**src/rtl/alu_seq_pkg.sv**
```systemverilog
// alu_seq_pkg: shared definitions for the ALU sequencer.
//   - DEF_WIDTH / DEF_MUL_W : default datapath and multiplier operand widths
//   - OP_* : operation select codes driven on the op input
//   - state_t : sequencer FSM state encoding
package alu_seq_pkg;

  localparam int DEF_WIDTH = 16;
  localparam int DEF_MUL_W = DEF_WIDTH / 2;

  localparam logic [1:0] OP_ADD = 2'b00;
  localparam logic [1:0] OP_SUB = 2'b01;
  localparam logic [1:0] OP_B2A = 2'b10;
  localparam logic [1:0] OP_MUL = 2'b11;

  typedef enum logic [2:0] {
    ST_IDLE  = 3'd0,
    ST_PASS1 = 3'd1,
    ST_PASS2 = 3'd2,
    ST_MUL   = 3'd3,
    ST_DONE  = 3'd4
  } state_t;

endpackage

```
**src/rtl/addsub16_core.sv**
```systemverilog
// addsub16_core: combinational ripple-carry adder-subtractor.
//   S = X + (Y ^ {WIDTH{sub}}) + sub, C = carry out of the top bit.
// Ports:
//   X, Y : operands (WIDTH)
//   sub  : 1 selects subtract (inverts Y and feeds carry-in)
//   S    : sum (WIDTH)
//   C    : carry out; for subtract this is the no-borrow flag
module addsub16_core #(
  parameter int WIDTH = 16
) (
  input  logic [WIDTH-1:0] X,
  input  logic [WIDTH-1:0] Y,
  input  logic             sub,
  output logic [WIDTH-1:0] S,
  output logic             C
);

  logic [WIDTH-1:0] yx;

  assign yx = Y ^ {WIDTH{sub}};

  // Carry is kept in a procedural variable so the chain of full-adder
  // cells does not form a self-referencing vector.
  always_comb begin
    logic carry;
    carry = sub;
    S     = '0;
    for (int i = 0; i < WIDTH; i++) begin
      S[i]  = X[i] ^ yx[i] ^ carry;
      carry = (X[i] & yx[i]) | (carry & (X[i] ^ yx[i]));
    end
    C = carry;
  end

endmodule

```
**src/rtl/alu_sequencer.sv**
```systemverilog
// alu_sequencer: multi-cycle controller sharing one adder-subtractor core
// between ADD, SUB, B-2A (two passes) and an 8-iteration shift-add MUL.
// Ports:
//   clk, rst_n   : clock, asynchronous active-low reset
//   start        : request strobe, honoured only in IDLE or DONE
//   op, A, B     : operation and operands, latched on an accepted start
//   busy         : high in PASS1 / PASS2 / MUL
//   done         : one-cycle pulse while in DONE
//   Out, Cout    : registered result and carry / no-borrow flag
//   dbg_state    : current FSM state
// Handshake: a request is taken at a rising edge where start=1 and the
// FSM is in IDLE or DONE; start is ignored otherwise. done=1 marks the
// single cycle in which a new Out/Cout first appears; both then hold
// until the next completion.
module alu_sequencer
  import alu_seq_pkg::*;
#(
  parameter int WIDTH = DEF_WIDTH,
  parameter int MUL_W = WIDTH / 2
) (
  input  logic             clk,
  input  logic             rst_n,
  input  logic             start,
  input  logic [1:0]       op,
  input  logic [WIDTH-1:0] A,
  input  logic [WIDTH-1:0] B,
  output logic             busy,
  output logic             done,
  output logic [WIDTH-1:0] Out,
  output logic             Cout,
  output logic [2:0]       dbg_state
);

  localparam int CNT_W = (MUL_W > 1) ? $clog2(MUL_W) : 1;

  state_t             state_q, state_d;
  logic [1:0]         op_q;
  logic [WIDTH-1:0]   a_q, b_q, t_q, acc_q, mcand_q;
  logic [MUL_W-1:0]   mplier_q;
  logic [CNT_W-1:0]   cnt_q;
  logic               c1_q;
  logic [WIDTH-1:0]   out_q;
  logic               cout_q;

  logic [WIDTH-1:0]   core_x, core_y, core_s;
  logic               core_sub, core_c;
  logic               accept, mul_last;

  addsub16_core #(.WIDTH(WIDTH)) u_core (
    .X   (core_x),
    .Y   (core_y),
    .sub (core_sub),
    .S   (core_s),
    .C   (core_c)
  );

  assign accept   = start && (state_q == ST_IDLE || state_q == ST_DONE);
  assign mul_last = (cnt_q == CNT_W'(MUL_W - 1));

  // Operand mux for the shared core.
  always_comb begin
    core_x   = '0;
    core_y   = '0;
    core_sub = 1'b0;
    case (state_q)
      ST_PASS1: begin
        if (op_q == OP_B2A) begin
          core_x   = b_q;
          core_y   = a_q;
          core_sub = 1'b1;
        end else begin
          core_x   = a_q;
          core_y   = b_q;
          core_sub = (op_q == OP_SUB);
        end
      end
      ST_PASS2: begin
        core_x   = t_q;
        core_y   = a_q;
        core_sub = 1'b1;
      end
      ST_MUL: begin
        core_x = acc_q;
        core_y = mplier_q[0] ? mcand_q : '0;
      end
      default: ;
    endcase
  end

  // Next state and status outputs.
  always_comb begin
    state_d = state_q;
    busy    = 1'b0;
    done    = 1'b0;
    case (state_q)
      ST_IDLE: begin
        if (start) state_d = (op == OP_MUL) ? ST_MUL : ST_PASS1;
      end
      ST_PASS1: begin
        busy    = 1'b1;
        state_d = (op_q == OP_B2A) ? ST_PASS2 : ST_DONE;
      end
      ST_PASS2: begin
        busy    = 1'b1;
        state_d = ST_DONE;
      end
      ST_MUL: begin
        busy    = 1'b1;
        state_d = mul_last ? ST_DONE : ST_MUL;
      end
      ST_DONE: begin
        done    = 1'b1;
        state_d = start ? ((op == OP_MUL) ? ST_MUL : ST_PASS1) : ST_IDLE;
      end
      default: state_d = ST_IDLE;
    endcase
  end

  always_ff @(posedge clk or negedge rst_n) begin
    if (!rst_n) begin
      state_q <= ST_IDLE;
    end else begin
      state_q <= state_d;
    end
  end

  always_ff @(posedge clk or negedge rst_n) begin
    if (!rst_n) begin
      op_q     <= OP_ADD;
      a_q      <= '0;
      b_q      <= '0;
      t_q      <= '0;
      c1_q     <= 1'b0;
      acc_q    <= '0;
      mcand_q  <= '0;
      mplier_q <= '0;
      cnt_q    <= '0;
      out_q    <= '0;
      cout_q   <= 1'b0;
    end else begin
      if (accept) begin
        op_q     <= op;
        a_q      <= A;
        b_q      <= B;
        acc_q    <= '0;
        cnt_q    <= '0;
        mcand_q  <= {{(WIDTH-MUL_W){1'b0}}, A[MUL_W-1:0]};
        mplier_q <= B[MUL_W-1:0];
      end
      case (state_q)
        ST_PASS1: begin
          if (op_q == OP_B2A) begin
            t_q  <= core_s;
            c1_q <= core_c;
          end else begin
            out_q  <= core_s;
            cout_q <= core_c;
          end
        end
        ST_PASS2: begin
          out_q  <= core_s;
          cout_q <= c1_q & core_c;
        end
        ST_MUL: begin
          acc_q    <= core_s;
          mcand_q  <= mcand_q << 1;
          mplier_q <= mplier_q >> 1;
          cnt_q    <= cnt_q + CNT_W'(1);
          if (mul_last) begin
            out_q  <= core_s;
            cout_q <= 1'b0;
          end
        end
        default: ;
      endcase
    end
  end

  assign Out       = out_q;
  assign Cout      = cout_q;
  assign dbg_state = state_q;

endmodule

```
**config.mk**
```make
export PLATFORM = ihp-sg13g2
export DESIGN_NAME = alu_sequencer
export DESIGN_NICKNAME = d
export VERILOG_FILES = /design/src/rtl/alu_seq_pkg.sv /design/src/rtl/addsub16_core.sv /design/src/rtl/alu_sequencer.sv
export SDC_FILE = /design/constraint.sdc
export NUM_CORES = 1
export LEC_CHECK = 0
export ABC_CLOCK_PERIOD_IN_PS = 4000
export BUFFER_PORTS_ARGS = -buffer_cell sg13g2_buf_2
export CORE_MARGIN = 24
export CORE_UTILIZATION = 61
export CTS_BUF_LIST = sg13g2_buf_4
export DETAILED_ROUTE_END_ITERATION = 16
export GPL_TIMING_DRIVEN = 0
export PLACE_DENSITY = 0.93
export REMOVE_ABC_BUFFERS = 1
export SYNTH_ARGS = -nofsm -noshare
export SYNTH_HDL_FRONTEND = slang
export SYNTH_HIERARCHICAL = 1
export SYNTH_SLANG_ARGS = --single-unit
```
**constraint.sdc**
```tcl
create_clock -name clk -period 4 [get_ports clk]
set_input_delay 0.8 -clock clk [delete_from_list [all_inputs] [get_ports clk]]
set_output_delay 0.8 -clock clk [all_outputs]
set_load 0.01 [all_outputs]
```
# == Yosys cells after proc, flatten, opt, wreduce, memory -nomap -nowiden ==
# Cells that the tools add are included.
# op_classes
eq_ne,11
bitwise_logic,82
reduce_logical,8
add_sub_neg,1
mux,29
# ops
op,count
$mux W16,9
$pmux W16 S3,3
$and A1 B1 Y1,33
$xor A1 B1 Y1,32
$mux W8,2
$or A1 B1 Y1,16
$xor A16 B16 Y16,1
$mux W3,5
$pmux W3 S5,1
$eq A3 B2 Y1 const B,2
$eq A3 B3 Y1 const B,2
$ne A2 B2 Y1 const B,3
$mux W1,5
$eq A2 B2 Y1 const B,2
$mux W2,2
$add A3 B1 Y3 const B,1
$eq A3 B1 Y1 const B,1
$logic_not A3 Y1,1
$pmux W1 S3,1
$reduce_and A3 Y1,1
$reduce_bool A3 Y1,1
$reduce_or A3 Y1,1
$eq A2 B1 Y1 const B,1
$pmux W1 S2,1
other kinds (4),4
# word_totals
elab_cells,143
input_bits,37
regBits,114

# == Logic depth before layout (Yosys ltp) ==
# depth
ltp_word,39
depth_mapped,21

# == Hierarchy ==
# Netlist, hierarchy kept.
# modules_own_cells
module,area_per_inst_um2,seq_area_each_um2,n_inst,cells_each
alu_sequencer,9741.8,5584.7,1,505
addsub16_core,2494.5,0.0,1,226

# == Least setup slack after synthesis ==
# No wires, ideal clock.
# synth_timing
path_kind,flip-flop to flip-flop
startpoint,"reg state_q[0], in the netlist dbg_state[0]"
endpoint,"reg cout_q, in the netlist Cout"
path_slack_ns,1.552
synth_period_minus_slack_ns,2.448
t_arrival_ns,2.330
stages_incl_launch_ff,20
path_cell_list,dfrbpq_1 -> buf_8 -> nand2b_2 -> nor3_2 -> buf_8 -> a22oi_1 -> o21ai_1 -> a21o_1 -> nand3_1 -> a221oi_1 -> or3_1 -> a221oi_1 -> o21ai_1 -> a21o_2 -> or2_1 -> a22oi_1 -> nor3_2 -> inv_1 -> a21oi_1 -> mux2_1
# synth_via
elab_cells_between_ends,78
# synth_rtl
element,line_no,source
"start, declared",alu_sequencer.sv:36,"state_t state_q, state_d;"
"start signal, assigned",alu_sequencer.sv:123,state_q <= state_d;
$eq A3 B2 Y1 or $eq A3 B1 Y1 (tied branches),alu_sequencer.sv:65,case (state_q)
$pmux W16 S3 *,alu_sequencer.sv:65,
via core_x[1],alu_sequencer.sv:45,"logic [WIDTH-1:0] core_x, core_y, core_s;"
$xor A1 B1 Y1,addsub16_core.sv:30,carry = (X[i] & yx[i]) | (carry & (X[i] ^ yx[i]));
$and A1 B1 Y1,addsub16_core.sv:30,
$or A1 B1 Y1 *,addsub16_core.sv:30,
$and A1 B1 Y1 *,addsub16_core.sv:30,
$or A1 B1 Y1 *,addsub16_core.sv:30,
[21 not listed],--,
$or A1 B1 Y1 *,addsub16_core.sv:30,
$and A1 B1 Y1 *,addsub16_core.sv:30,
$or A1 B1 Y1 *,addsub16_core.sv:30,
$and A1 B1 Y1 *,addsub16_core.sv:30,
$or A1 B1 Y1 *,addsub16_core.sv:30,
via core_c,alu_sequencer.sv:46,"logic core_sub, core_c;"
$and A1 B1 Y1 or $mux W1 (tied branches),"alu_sequencer.sv:162, alu_sequencer.sv:152",
$pmux W1 S3 *,alu_sequencer.sv:150,case (state_q)
"end signal, assigned",alu_sequencer.sv:157,cout_q <= core_c;
"end signal, assigned",alu_sequencer.sv:162,cout_q <= c1_q & core_c;
"end, declared",alu_sequencer.sv:43,logic cout_q;
# The timed path passes the listed nets; every way through them passes the cells marked *. The select of a mux whose other input is x is not followed.
# A chain may end at the register's enable or synchronous reset.

# == Final worst setup path ==
# layout_timing
startpoint,"reg state_q[0], in the netlist dbg_state[0]"
endpoint,"reg cout_q, in the netlist Cout"
# layout_via
elab_cells_between_ends,78
# layout_rtl
element,line_no
$eq A3 B2 Y1 or $eq A3 B1 Y1 (tied branches),alu_sequencer.sv:65
$pmux W16 S3 *,alu_sequencer.sv:65
via core_x[0],alu_sequencer.sv:45
$xor A1 B1 Y1,addsub16_core.sv:30
$and A1 B1 Y1,addsub16_core.sv:30
$or A1 B1 Y1 *,addsub16_core.sv:30
$and A1 B1 Y1 *,addsub16_core.sv:30
$or A1 B1 Y1 *,addsub16_core.sv:30
[23 not listed],--
$or A1 B1 Y1 *,addsub16_core.sv:30
$and A1 B1 Y1 *,addsub16_core.sv:30
$or A1 B1 Y1 *,addsub16_core.sv:30
$and A1 B1 Y1 *,addsub16_core.sv:30
$or A1 B1 Y1 *,addsub16_core.sv:30
via core_c,alu_sequencer.sv:46
$and A1 B1 Y1 or $mux W1 (tied branches),"alu_sequencer.sv:162, alu_sequencer.sv:152"
$pmux W1 S3 *,alu_sequencer.sv:150
# Marked as above.

==> run_summary.xml <==
<?xml version="1.0" encoding="UTF-8"?>
<metrics>
  <group name="power">
    <metric name="ir_drop" unit="mV">5.11</metric>
    <metric name="power_per_cell_area" unit="nW/µm²">430</metric>
    <metric name="power.leakage" unit="nW">448</metric>
  </group>
  <group name="global_routing">
    <metric name="overflow" unit="">0</metric>
    <metric name="vias_in_the_first_global_route" unit="">6016</metric>
    <metric name="number_of_antenna_violations_at_the_first_check_in_global_routing" unit="">0</metric>
    <metric name="grt_use_total" unit="%">9.44</metric>
    <metric name="grt_pass1_wl" unit="mm">39.8</metric>
    <metric name="grt_start_max_net_pins" unit="">17</metric>
  </group>
  <group name="route">
    <metric name="drt-pass1-iter-count" unit="">5</metric>
    <metric name="vias" unit="">5999</metric>
    <metric name="drt-vias-per-instance" unit="">6.76</metric>
    <metric name="drcViolationCount" unit="">0</metric>
    <metric name="first_iteration_detailed_routing_drc_count" unit="">400</metric>
    <metric name="drt-wirelength-per-cell" unit="µm">28.7</metric>
    <metric name="number_of_nets_with_antenna_violations_after_routing" unit="">0</metric>
    <metric name="drt-total-wl" unit="mm">25.5</metric>
  </group>
  <group name="die">
    <metric name="num_io_pins" unit="">59</metric>
    <metric name="floorplan.die_area" unit="µm²">36000</metric>
    <metric name="floorplan.core_area" unit="µm²">19300</metric>
    <metric name="die_x" unit="µm">190</metric>
    <metric name="core.rowCount" unit="">36</metric>
    <metric name="num_tap_cells" unit="">0</metric>
    <metric name="start_util" unit="%">63.5</metric>
    <metric name="fp.dieH" unit="µm">190</metric>
  </group>
  <group name="synth">
    <metric name="yosysMostFrequentCell" unit="">sg13g2_dfrbpq_1</metric>
    <metric name="postSynthCellCount" unit="">731</metric>
    <metric name="yosysUniqueCellTypes" unit="">37</metric>
    <metric name="avgSynthCellArea" unit="µm²">16.7</metric>
    <metric name="synth.top_cells.by_area" unit="">sg13g2_dfrbpq_1 (46%), sg13g2_mux2_1 (9.3%), sg13g2_o21ai_1 (7.2%)</metric>
    <metric name="netlist_area" unit="µm²">12200</metric>
    <metric name="ys.warnings.count" unit="">4</metric>
    <metric name="synth_seq_area_share" unit="%">45.6</metric>
    <metric name="ys_ff_latch" unit="">114</metric>
    <metric name="synth_commonest_cells" unit="">sg13g2_dfrbpq_1 (114), sg13g2_o21ai_1 (97), sg13g2_nand2_1 (80), sg13g2_mux2_1 (63), sg13g2_inv_1 (56)</metric>
    <metric name="synth_top_cell_by_area" unit="">sg13g2_dfrbpq_1</metric>
    <metric name="yosys.area.top_type_share" unit="%">45.6</metric>
    <metric name="postSynth.topFlopCell" unit="">sg13g2_dfrbpq_1</metric>
  </group>
  <group name="cells_and_area">
    <metric name="num_antenna_cells" unit="">0</metric>
    <metric name="area_growth_from_synthesis_to_layout" unit="%">9.43</metric>
    <metric name="postLayoutCellArea" unit="µm²">13400</metric>
    <metric name="design.final.nets" unit="">913</metric>
    <metric name="final_layout_size_suffix_gt1_share" unit="%">14.1</metric>
  </group>
  <group name="critical_path">
    <metric name="endpoint_kind" unit="">flip-flop</metric>
    <metric name="path_class" unit="">flip-flop to flip-flop</metric>
    <metric name="critical-path-top-cell-by-count" unit="">sg13g2_buf_1</metric>
    <metric name="worstReg2RegStart" unit="">dbg_state[0]</metric>
    <metric name="worstPathRequired" unit="ps">4250</metric>
    <metric name="worst-endpoint-arrival" unit="ps">3940</metric>
    <metric name="critPathLaunchType" unit="">flip-flop</metric>
    <metric name="critical_path.cell_chain" unit="">buf_1 &gt; buf_1 &gt; nand2b_2 &gt; nor3_1 &gt; buf_1 &gt; buf_1 &gt; buf_2 &gt; a22oi_1 &gt; o21ai_1 &gt; nand2b_1 &gt; a21oi_2 &gt; a221oi_1 &gt; or3_1 &gt; a221oi_1 &gt; o21ai_1 &gt; a21o_2 &gt; or2_1 &gt; a22oi_1 &gt; nor3_2 &gt; inv_1 &gt; a21oi_1 &gt; mux2_1</metric>
    <metric name="biggest_cell_delay_along_the_critical_path" unit="ps">290</metric>
    <metric name="crit_start" unit="">dbg_state[0]</metric>
    <metric name="crit_family" unit="">compound AO/OA/AOI/OAI gates</metric>
    <metric name="cp_num_buf_inv" unit="">6</metric>
    <metric name="path_max_fanout" unit="">8</metric>
    <metric name="cpMaxStageDelayCell" unit="">sg13g2_a221oi_1</metric>
  </group>
  <group name="placed_design">
    <metric name="detailedPlacementHpwl" unit="mm">19.3</metric>
    <metric name="dpl_cell_area" unit="µm²">12600</metric>
    <metric name="gp_congestion" unit="">0.518</metric>
    <metric name="portBuffers" unit="">58</metric>
    <metric name="detailedPlace.worstSlack" unit="ps">318</metric>
  </group>
  <group name="clock_tree">
    <metric name="clock-root-buffer" unit="">sg13g2_buf_4</metric>
    <metric name="cts_buffer_count" unit="">49</metric>
    <metric name="numClockSinks" unit="">114</metric>
    <metric name="cts_tree" unit="">built</metric>
    <metric name="insertion_delay" unit="ps">380</metric>
    <metric name="cts.clk_slew.worst_paths" unit="ps">30</metric>
    <metric name="cts-root-to-sink-buffers" unit="">3</metric>
    <metric name="cts_htree_levels" unit="">5</metric>
    <metric name="cts.repair_timing.setup_buffer_count" unit="">0</metric>
  </group>
  <group name="timing">
    <metric name="worst_pin_slew" unit="ps">412</metric>
    <metric name="final.period_utilization" unit="%">92.2</metric>
    <metric name="hold_slack" unit="ps">290</metric>
    <metric name="setup-violations-final" unit="">0</metric>
    <metric name="slew_headroom" unit="%">83.6</metric>
    <metric name="rsz_0062_raised_after_global_routing" unit="">no</metric>
    <metric name="fin_crit" unit="ps">3690</metric>
    <metric name="final-max-slew-violation-count" unit="">0</metric>
    <metric name="fin_ws" unit="ps">314</metric>
    <metric name="timing.setup.tns" unit="ps">0</metric>
    <metric name="achievable-frequency" unit="GHz">0.271</metric>
    <metric name="drv_fanout" unit="">1</metric>
    <metric name="total_count_of_hold_check_failures_in_the_final_report" unit="">0</metric>
    <metric name="clock_skew" unit="ps">13.3</metric>
  </group>
  <group name="run_status">
    <metric name="violations" unit="">fanout limit</metric>
    <metric name="status" unit="">finished, violations left</metric>
  </group>
  <group name="job">
    <metric name="cap_violations" unit="">0</metric>
  </group>
  <group name="hold_path">
    <metric name="hold_class" unit="">flip-flop to flip-flop</metric>
    <metric name="hold_path_startpoint" unit="">mcand_q[15]</metric>
  </group>
</metrics>
-- sequential cells by signal, indices dropped and copies added (netlist names) --
| signal | flops |
|---|---|
| t_q | 16 |
| mplier_q | 8 |
| b_q | 16 |
| acc_q | 16 |
| mcand_q | 16 |
| Cout | 1 |
| dbg_state | 3 |
| Out | 16 |
| c1_q | 1 |
| a_q | 16 |
| cnt_q | 3 |
| op_q | 2 |
-- timing repair --
action	4_1_cts	5_1_grt
resized for setup	0	1
hold buffers	0	0
endpoints found under the setup margin	0	2
-- final cells by class --
cell class | count | area, µm²
clock inverter | 14 | 76.2
inverter | 56 | 305
timing repair buffer | 140 | 1120
clock buffer | 49 | 711
multi-input combinational | 515 | 5590
sequential | 114 | 5580
fill | 895 | 5880
-- metal layers --
metal | routed length, µm | part of all wire [%] | track usage [%]
Metal5 | 4 | 0.016 | 0
Metal4 | 1920 | 7.5 | 0.987
Metal3 | 11300 | 44 | 14.9
Metal2 | 12400 | 48 | 22.9
-- worst min-delay path, cell delays in order, from the launching register on --
cell and delay, ps:
sg13g2_dfrbpq_1 180, sg13g2_nand2_1 40, sg13g2_o21ai_1 40
-- report_power, final --
group | total (mW) | switching, mW | internal (mW)
sequential | 2.40 | 0.187 | 2.21
clock | 0.790 | 0.334 | 0.456
combinational | 2.57 | 1.50 | 1.08
total | 5.76 | 2.02 | 3.74
-- kinds of logic after synthesis --
logic type	after synthesis	share of synthesized area [%]
AO/OA/AOI/OAI	197	15.8
flip-flops	114	45.6
AND/OR/NAND/NOR	211	15.3
XOR/XNOR	44	5.22
multiplexers	63	9.34
buffers and inverters	102	8.67
-- placed cells by master, fill, tap and decap left out, types with 22 or more instances in the layout --
cell             count
sg13g2_buf_4        49
sg13g2_nand2_1      80
sg13g2_xnor2_1      34
sg13g2_o21ai_1      97
sg13g2_mux2_1       63
sg13g2_a21oi_1      38
sg13g2_dfrbpq_1    114
sg13g2_buf_2        59
sg13g2_a22oi_1      48
sg13g2_nor2b_1      22
sg13g2_buf_1        81
sg13g2_inv_1        70
-- path summary, 6_finish.rpt --
check,end,cells after the start,slack [ps]
worst min-delay path,mcand_q[15],2,290
worst max register to register,Cout,22,310
worst min register to register,mcand_q[15],2,290
worst max-delay path,Cout,22,310
max in group asynchronous,b_q[2],5,2470
min in group asynchronous,mcand_q[13],2,750
-- metrics by stage --
step	total power, mW	cells	utilization [%]
floorplan	4.21	685	-
global placement	4.70	743	62.3
detailed placement	4.92	825	65.4
CTS	5.72	888	69.5
global route	6.10	888	69.5
finish	5.76	888	69.5
No activity file was read; power rests on OpenSTA's default activity.
